File: src/rtl/midi_rx_if.sv
// midi_rx_if: serial line in, received byte/strobes out
interface midi_rx_if;
  logic       midi_in;
  logic [7:0] rx_data;
  logic       rx_valid;
  logic       rx_status;
  logic       rx_ferr;
  logic       rx_busy;
  modport master (input midi_in, output rx_data, rx_valid, rx_status, rx_ferr, rx_busy);
  modport slave  (output midi_in, input rx_data, rx_valid, rx_status, rx_ferr, rx_busy);
endinterface

File: src/rtl/midi_rx.sv
// midi_rx: 31250 baud 8N1 receiver with start/stop validation and break hold-off
module midi_rx #(
  parameter int CLKS_PER_BIT = 256
) (
  input logic       clk,
  input logic       nreset,
  midi_rx_if.master bus
);
  localparam int CW = $clog2(CLKS_PER_BIT);
  localparam logic [CW-1:0] HALF = CW'(CLKS_PER_BIT / 2 - 1);
  localparam logic [CW-1:0] LAST = CW'(CLKS_PER_BIT - 1);
  typedef enum logic [2:0] {IDLE, START, DATA, STOP, BRK} state_t;
  state_t        state_q, state_d;
  logic [1:0]    sync_q, sync_d;
  logic [CW-1:0] cnt_q, cnt_d;
  logic [2:0]    idx_q, idx_d;
  logic [7:0]    sh_q, sh_d, data_q, data_d;
  logic          valid_q, valid_d, ferr_q, ferr_d, rxs;
  always_comb begin
    rxs     = sync_q[1];
    sync_d  = {sync_q[0], bus.midi_in};
    state_d = state_q;
    cnt_d   = cnt_q + 1'b1;
    idx_d   = idx_q;
    sh_d    = sh_q;
    data_d  = data_q;
    valid_d = 1'b0;
    ferr_d  = 1'b0;
    case (state_q)
      IDLE: begin
        cnt_d = '0;
        if (!rxs) state_d = START;
      end
      START: if (cnt_q == HALF) begin
        cnt_d   = '0;
        idx_d   = '0;
        state_d = rxs ? IDLE : DATA;
      end
      DATA: if (cnt_q == LAST) begin
        cnt_d = '0;
        sh_d  = {rxs, sh_q[7:1]};
        idx_d = idx_q + 1'b1;
        if (idx_q == 3'd7) state_d = STOP;
      end
      STOP: if (cnt_q == LAST) begin
        cnt_d   = '0;
        data_d  = rxs ? sh_q : data_q;
        valid_d = rxs;
        ferr_d  = !rxs;
        state_d = rxs ? IDLE : BRK;
      end
      BRK: begin
        // a held-low line must go high before another start bit is accepted
        cnt_d = '0;
        if (rxs) state_d = IDLE;
      end
      default: state_d = IDLE;
    endcase
  end
  always_ff @(posedge clk or negedge nreset) begin
    if (!nreset) begin
      state_q <= IDLE;
      sync_q  <= 2'b11;
      cnt_q   <= '0;
      idx_q   <= '0;
      sh_q    <= '0;
      data_q  <= '0;
      valid_q <= 1'b0;
      ferr_q  <= 1'b0;
    end else begin
      state_q <= state_d;
      sync_q  <= sync_d;
      cnt_q   <= cnt_d;
      idx_q   <= idx_d;
      sh_q    <= sh_d;
      data_q  <= data_d;
      valid_q <= valid_d;
      ferr_q  <= ferr_d;
    end
  end
  assign bus.rx_data   = data_q;
  assign bus.rx_status = data_q[7];
  assign bus.rx_valid  = valid_q;
  assign bus.rx_ferr   = ferr_q;
  assign bus.rx_busy   = state_q != IDLE;
endmodule
File: src/flat_wrapper.sv
// flat-port wrapper written by rule: the top's interface ports become plain ports
module midi_rx_flat 
#(
  parameter int CLKS_PER_BIT = 256
)
  (clk, nreset, bus_midi_in, bus_rx_data, bus_rx_valid, bus_rx_status, bus_rx_ferr, bus_rx_busy);
  midi_rx_if bus_i ();
  input logic clk;
  input logic nreset;
  input wire logic [$bits(bus_i.midi_in)-1:0] bus_midi_in;
  output wire logic [$bits(bus_i.rx_data)-1:0] bus_rx_data;
  output wire logic [$bits(bus_i.rx_valid)-1:0] bus_rx_valid;
  output wire logic [$bits(bus_i.rx_status)-1:0] bus_rx_status;
  output wire logic [$bits(bus_i.rx_ferr)-1:0] bus_rx_ferr;
  output wire logic [$bits(bus_i.rx_busy)-1:0] bus_rx_busy;
  assign bus_i.midi_in = bus_midi_in;
  assign bus_rx_data = bus_i.rx_data;
  assign bus_rx_valid = bus_i.rx_valid;
  assign bus_rx_status = bus_i.rx_status;
  assign bus_rx_ferr = bus_i.rx_ferr;
  assign bus_rx_busy = bus_i.rx_busy;
  midi_rx #(.CLKS_PER_BIT(CLKS_PER_BIT)) u_core (.clk(clk), .nreset(nreset), .bus(bus_i));
endmodule
File: config.mk
export PLATFORM = ihp-sg13g2
export DESIGN_NAME = midi_rx_flat
export DESIGN_NICKNAME = d
export VERILOG_FILES = /design/src/rtl/midi_rx_if.sv /design/src/rtl/midi_rx.sv /design/src/flat_wrapper.sv
export SDC_FILE = /design/constraint.sdc
export NUM_CORES = 1
export LEC_CHECK = 0
export BUFFER_PORTS_ARGS = -buffer_cell sg13g2_buf_2
export CAP_MARGIN = 15
export CORE_ASPECT_RATIO = 0.9
export CORE_MARGIN = 20
export CORE_UTILIZATION = 60
export CTS_BUF_LIST = sg13g2_buf_4
export DETAILED_ROUTE_END_ITERATION = 16
export GPL_TIMING_DRIVEN = 0
export PLACE_DENSITY = 0.82
export SLEW_MARGIN = 15
export SYNTH_ARGS = -nofsm -noshare
export SYNTH_HDL_FRONTEND = slang
export SYNTH_SLANG_ARGS = --single-unit
File: constraint.sdc
create_clock -name clk -period 3.55 [get_ports clk]
set_input_delay 0 -clock clk [delete_from_list [all_inputs] [get_ports clk]]
set_output_delay 0 -clock clk [all_outputs]
set_load 0.01 [all_outputs]
==> impl_metrics.ini, run 1 <==
[status]
outcome = completed

[floorplanning]
fp.dieH_um = 104
tap_cells = 0
fp.dieW_um = 111
top_level_ports = 15
placeableCoreArea_mm2 = 0.00424
core.rowCount = 16
start_util_pct = 63.6
fp.dieArea_mm2 = 0.0115

[placement]
dp_slack_ns = 1.83
place.gp.congestion = 0.474
place_area_mm2 = 0.00290
portBuffers = 14
hpwl_um = 2770
dpl.cell_count = 147

[routing]
post_drt_wl_per_cell_um = 23.7
detail_route.first_pass.iterations = 4
drc = 0
wl_metal2_um = 2130
viasPerCell = 6.10
drt_iter0_markers = 107
num_vias = 994
ant_nets = 0
drt_wl_total_um = 3860
metal4WireLength_um = 92
dr_wl_metal3_um = 1640

[sta]
holdWs_ns = 0.132
post-route-min-period_ns = 1.75
relSlewSlack_pct = 90.5
setup_slack_ns = 1.80
final-setup-viol-count = 0
drv_fanout = 0
worst_slew_pin_slew_ns = 0.238
hold_viol = 0
rsz0062_at_grt = no
clock_skew_ns = 0.00234
fin_crit_sh_pct = 49.3
setup_tns_ns = 0
slew_violations = 0
max_freq_mhz = 571

[global_routing]
grt_pass1_wl_um = 6310
grt_usage_pct = 5.20
grt_pass1_vias = 1020
antenna_found_initial = 0
grt_max_degree = 9
overflow = 0

[cells_and_area]
ff_latch_area_mm2 = 0.00167
multiInputGateArea_um2 = 902
final_layout_size_suffix_gt1_share_pct = 17.8
fin_nets = 162
syn_to_final_growth_pct = 14.1
n_antenna_cell = 0
instances_no_fill = 163
final_area_mm2 = 0.00308
fill_cells = 176

[synth]
ys_warn_count = 1
syn_avg_cell_area_um2 = 21.9
synth_area_mm2 = 0.00270
ys_seq_area_share_pct = 61.8
synth_largest_area_cell = dfrbpq_1
yosysUniqueCellTypes = 24
synthFlopType = dfrbpq_1
syn-num-nets = 126
ys_ff_latch = 34
syn_inst = 123
yosysTopAreaCellShare_pct = 61.8
synth_area_leaders = dfrbpq_1, mux2_1, nor2_1
yosysMostFrequentCell = dfrbpq_1
synth_common_cells = dfrbpq_1, mux2_1, nor2_1, inv_1, nand2b_1

[hold_path]
hold_path.class = in -> async

[power]
p_leak_uw = 0.0931
max-vdd-ir-drop_mv = 1.98
p_per_area_mw_per_mm2 = 273

[setup_path]
crit_path_start = u_core.cnt_q[0]
required_ns = 3.65
r2r_start = u_core.cnt_q[0]
crit_chain = and4_2 -> and4_1 -> buf_8 -> buf_1 -> and4_1 -> buf_8 -> buf_1 -> mux2_1
critPathLaunchType = register
crit_fanout = 8
worstSetupEndpointType = register
path_class = reg -> reg
cpMaxStageDelayCell = and4_2
cp_slowest_stage_delay_ns = 0.24
cp.arrival_ns = 1.85
reg2reg_slack_ns = 1.80

[clock_tree]
htreeDepth = 3
cts_root_buf = buf_4
cts_sinks = 34
cts.path.max_buffers = 2
post-cts-setup-buffers = 0
cts_tree = done
clk_pin_slew_ns = 0.04
cts_made_buffers = 9
clkLatencyLatePin_ns = 0.22

[run]
drv_cap = 0
## path summary, 6_finish.rpt
kind / endpoint / cells after the start
max in group asynchronous: u_core.bus.rx_data[1] / 4
min: u_core.idx_q[1] / 2
max: u_core.bus.rx_data[0] / 8
min reg2reg: u_core.sync_q[1] / 0
min in group clk: u_core.sync_q[1] / 0
max reg2reg: u_core.bus.rx_data[0] / 8
## report_power, final
part,switching (uW),internal [uW],total [uW]
registers,23.6,570,593
logic,28.9,30.5,59.4
clock network,89.6,97.7,187
total,142,698,840
## state kept, by name, summed over array words and instances, names as in the netlist
| name | count |
|---|---|
| u_core.state_q | 3 |
| u_core.bus.rx_valid | 1 |
| u_core.bus.rx_data | 8 |
| u_core.cnt_q | 8 |
| u_core.bus.rx_ferr | 1 |
| u_core.sync_q | 2 |
| u_core.sh_q | 8 |
| u_core.idx_q | 3 |
## cells by family (layout without fill, tap and decap cells)
| group | after synthesis | after routing | synth area share [%] |
|---|---|---|---|
| and+or+nand+nor | 42 | 42 | 14.1 |
| DFF | 34 | 34 | 61.8 |
| muxes | 18 | 18 | 12.2 |
| buffers and inverters | 13 | 53 | 4.78 |
| AOI/OAI and AO/OA | 9 | 9 | 3.36 |
| xor gates and xnor gates | 7 | 7 | 3.77 |
## cells in the final DEF, fill, tap and decap left out, types with 2 or more instances in the layout
cell type and n:
nand2b_1 6, and4_1 2, buf_1 12, o21ai_1 3, nand3_1 5, buf_2 14
nor2_1 13, a22oi_1 2, buf_8 2, inv_1 13, a21oi_1 3, nand2_1 4
buf_4 11, nor4_1 4, dfrbpq_1 34, nor3_1 3, and2_1 2, mux2_1 17
xor2_1 4, xnor2_1 3
## repair_timing
item                      in CTS  in global routing
hold endpoints to repair       1                  0
hold buffers                   1                  0
gates resized for setup        0                  0
## layout make-up
cell class | instances | share of cell area (%)
sequential | 34 | 54.2
clock inverter | 6 | 1.06
timing repair buffer | 25 | 7.02
multi-input combinational | 76 | 29.3
inverter | 7 | 1.24
buffer | 6 | 2.95
clock buffer | 9 | 4.25
## metal layers
metal / global-route usage [%] / part of all wire (%) / vias up
Metal2: 14.5 / 55 / 454
Metal4: 0 / 2.4 / 0
Metal1: - / - / 524
Metal5: 0 / 0 / -
Metal3: 7.27 / 42 / 16
## worst max-delay path: cells and delay by family, from the launching register on
kind / cells / cell delay, ns
AND/OR/NAND/NOR: 3 / 0.65
buffers and inverters: 4 / 0.53
multiplexers: 1 / 0.22
flip-flops: 1 / 0.23
## through the flow
step,util (%),total power [uW]
global placement,66.6,649
global route,72.6,870
CTS,72.6,843
detailed placement,68.3,656
floorplan,-,637
finish,72.6,840
No activity file was read; power rests on OpenSTA's default activity.
==> run 2, diff against run 1 <==
--- a/config.mk
+++ b/config.mk
@@ -9,11 +9,11 @@
 export CAP_MARGIN = 15
 export CORE_ASPECT_RATIO = 0.9
 export CORE_MARGIN = 20
-export CORE_UTILIZATION = 60
+export CORE_UTILIZATION = 59
 export CTS_BUF_LIST = sg13g2_buf_4
 export DETAILED_ROUTE_END_ITERATION = 16
 export GPL_TIMING_DRIVEN = 0
-export PLACE_DENSITY = 0.82
+export PLACE_DENSITY = 0.81
 export SLEW_MARGIN = 15
 export SYNTH_ARGS = -nofsm -noshare
 export SYNTH_HDL_FRONTEND = slang
==> constraint.sdc (replaced) <==
create_clock -name clk -period 1.7 [get_ports clk]
set_input_delay 0 -clock clk [delete_from_list [all_inputs] [get_ports clk]]
set_output_delay 0 -clock clk [all_outputs]
set_load 0.01 [all_outputs]
==> impl_metrics.ini, run 2 (same netlist as run 1, synthesis figures left out) <==
[cells_and_area]
n_antenna_cell = 0
syn_to_final_growth_pct = 14.2
instances_no_fill = 163
layout_common_cells = dfrbpq_1, mux2_1, buf_2, inv_1, nor2_1
final_util_pct = 71.7
fin_nets = 162
mostFrequentLayoutCell = dfrbpq_1
final_layout_size_suffix_gt1_share_pct = 19.0
fill_cells = 171

[global_routing]
grt_max_degree = 9
overflow = 0
grt_pass1_vias = 984
grt_pass1_wl_um = 6050
grt_usage_pct = 4.79
antenna_found_initial = 0

[floorplanning]
top_level_ports = 15
start_util_pct = 62.8
fp.dieArea_mm2 = 0.0116
fp.dieW_um = 111
core.rowCount = 16
tap_cells = 0
fp.dieH_um = 104
placeableCoreArea_mm2 = 0.00430

[sta]
clock_skew_ns = 0.00479
worst_slew_pin_slew_ns = 0.231
hold_viol = 0
final-setup-viol-count = 0
max_freq_mhz = 634
post-route-min-period_ns = 1.58
rsz0062_at_grt = no
slew_violations = 0
holdWs_ns = 0.118
relSlewSlack_pct = 90.8
fin_crit_sh_pct = 92.8
drv_fanout = 0

[clock_tree]
htreeDepth = 3
clk_pin_slew_ns = 0.04
cts_made_buffers = 9
cts.path.max_buffers = 2
cts_root_buf = buf_4
cts_tree = done
clkLatencyLatePin_ns = 0.21
cts_sinks = 34
post-cts-setup-buffers = 0

[power]
p_per_area_mw_per_mm2 = 569
clkPwrFrac_pct = 22.1
p_total_uw = 1750
p_comb_share_pct = 7.2
switching_power_uw = 293
switching_share_pct = 16.8
p_leak_uw = 0.0985
internal_power_uw = 1460
max-vdd-ir-drop_mv = 9.63
p_seq_share_pct = 70.6

[placement]
hpwl_um = 2810
dpl.cell_count = 147
portBuffers = 14
place.gp.congestion = 0.473

[routing]
viasPerCell = 6.01
drc = 0
post_drt_wl_per_cell_um = 23.2
ant_nets = 0
drt_iter0_markers = 83
num_vias = 979
drt_wl_total_um = 3790
detail_route.first_pass.iterations = 4

[setup_path]
reg2reg_depth = 8
cp.buffers_inverters = 4
critPathLaunchType = register
path_class = reg -> reg
cp.arrival_ns = 1.67
crit_cells = 8
crit_chain = and4_2 -> and4_1 -> buf_8 -> buf_2 -> and4_1 -> buf_8 -> buf_2 -> mux2_1
cp_slowest_stage_delay_ns = 0.24
cp_top_family = simple AND/OR/NAND/NOR gates
reg2reg_slack_ns = 0.12
worstSetupEndpointType = register
crit_fanout = 8
required_ns = 1.79
cpMaxStageDelayCell = and4_2
r2r_start = u_core.cnt_q[0]
r2r-end = u_core.bus.rx_data[0]

[status]
outcome = completed

[hold_path]
hold_path.class = in -> async

[run]
drv_cap = 0
## run 2: changes by cell type in the layout (fill, tap and decap cells not counted)
cell / change
buf_1: -2
buf_2: +2
## run 2: worst reg2reg max path, delay by kind of cell, from the launching register on
family                 cells  stage delay, ns
buffers and inverters      4            0.42
flip-flops                 1            0.22
AND/OR/NAND/NOR            3            0.62
multiplexers               1            0.19
## run 2: layout make-up
class / instances / area [um^2] / area share (%)
clock inverters: 6 / 32.7 / 1.06
repair buffers: 25 / 220 / 7.13
flip-flops and latches: 34 / 1670 / 54.1
multi-input cells: 76 / 902 / 29.3
clock buffers: 9 / 131 / 4.24
plain buffers: 6 / 90.7 / 2.95
inverters: 7 / 38.1 / 1.24
## run 2: metrics by stage
step | area [um^2] | setup TNS, ns | worst slack [ns]
after global placement | 2820 | 0 | 0.415
after global routing | 3080 | 0 | 0.0447
after detailed placement | 2900 | -0.154 | -0.0255
final | 3080 | 0 | 0.123
after floorplan | 2700 | 0 | 0.477
after CTS | 3080 | 0 | 0.0581
## run 2: routing by layer
layer | wire length [um] | global-route usage, %
Metal2 | 2140 | 12.8
Metal3 | 1550 | 7.05
Metal4 | 98 | 0.0841
Metal5 | 0 | 0
## run 2: repair_timing
item                                   CTS  global route
setup endpoints to repair                8             8
hold buffers                             1             0
endpoints found under the hold margin    1             0
gates resized for setup                  1             1
## run 2: worst max path at each step
stage                    startpoint                    end
detailed placement  u_core.cnt_q[0]  u_core.bus.rx_data[0]
finish              u_core.cnt_q[0]  u_core.bus.rx_data[0]
CTS                 u_core.cnt_q[0]  u_core.bus.rx_data[0]
global route        u_core.cnt_q[0]  u_core.bus.rx_data[0]
floorplan           u_core.cnt_q[0]  u_core.bus.rx_data[7]
global placement    u_core.cnt_q[0]  u_core.bus.rx_data[6]
## run 2: power groups by stage
stage               Clock, uW  Combinational [uW]  Sequential [uW]
floorplan                   0                91.2             1240
global placement            0                 111             1250
detailed placement          0                 126             1250
CTS                       399                 129             1240
global route              431                 145             1240
finish                    387                 127             1240
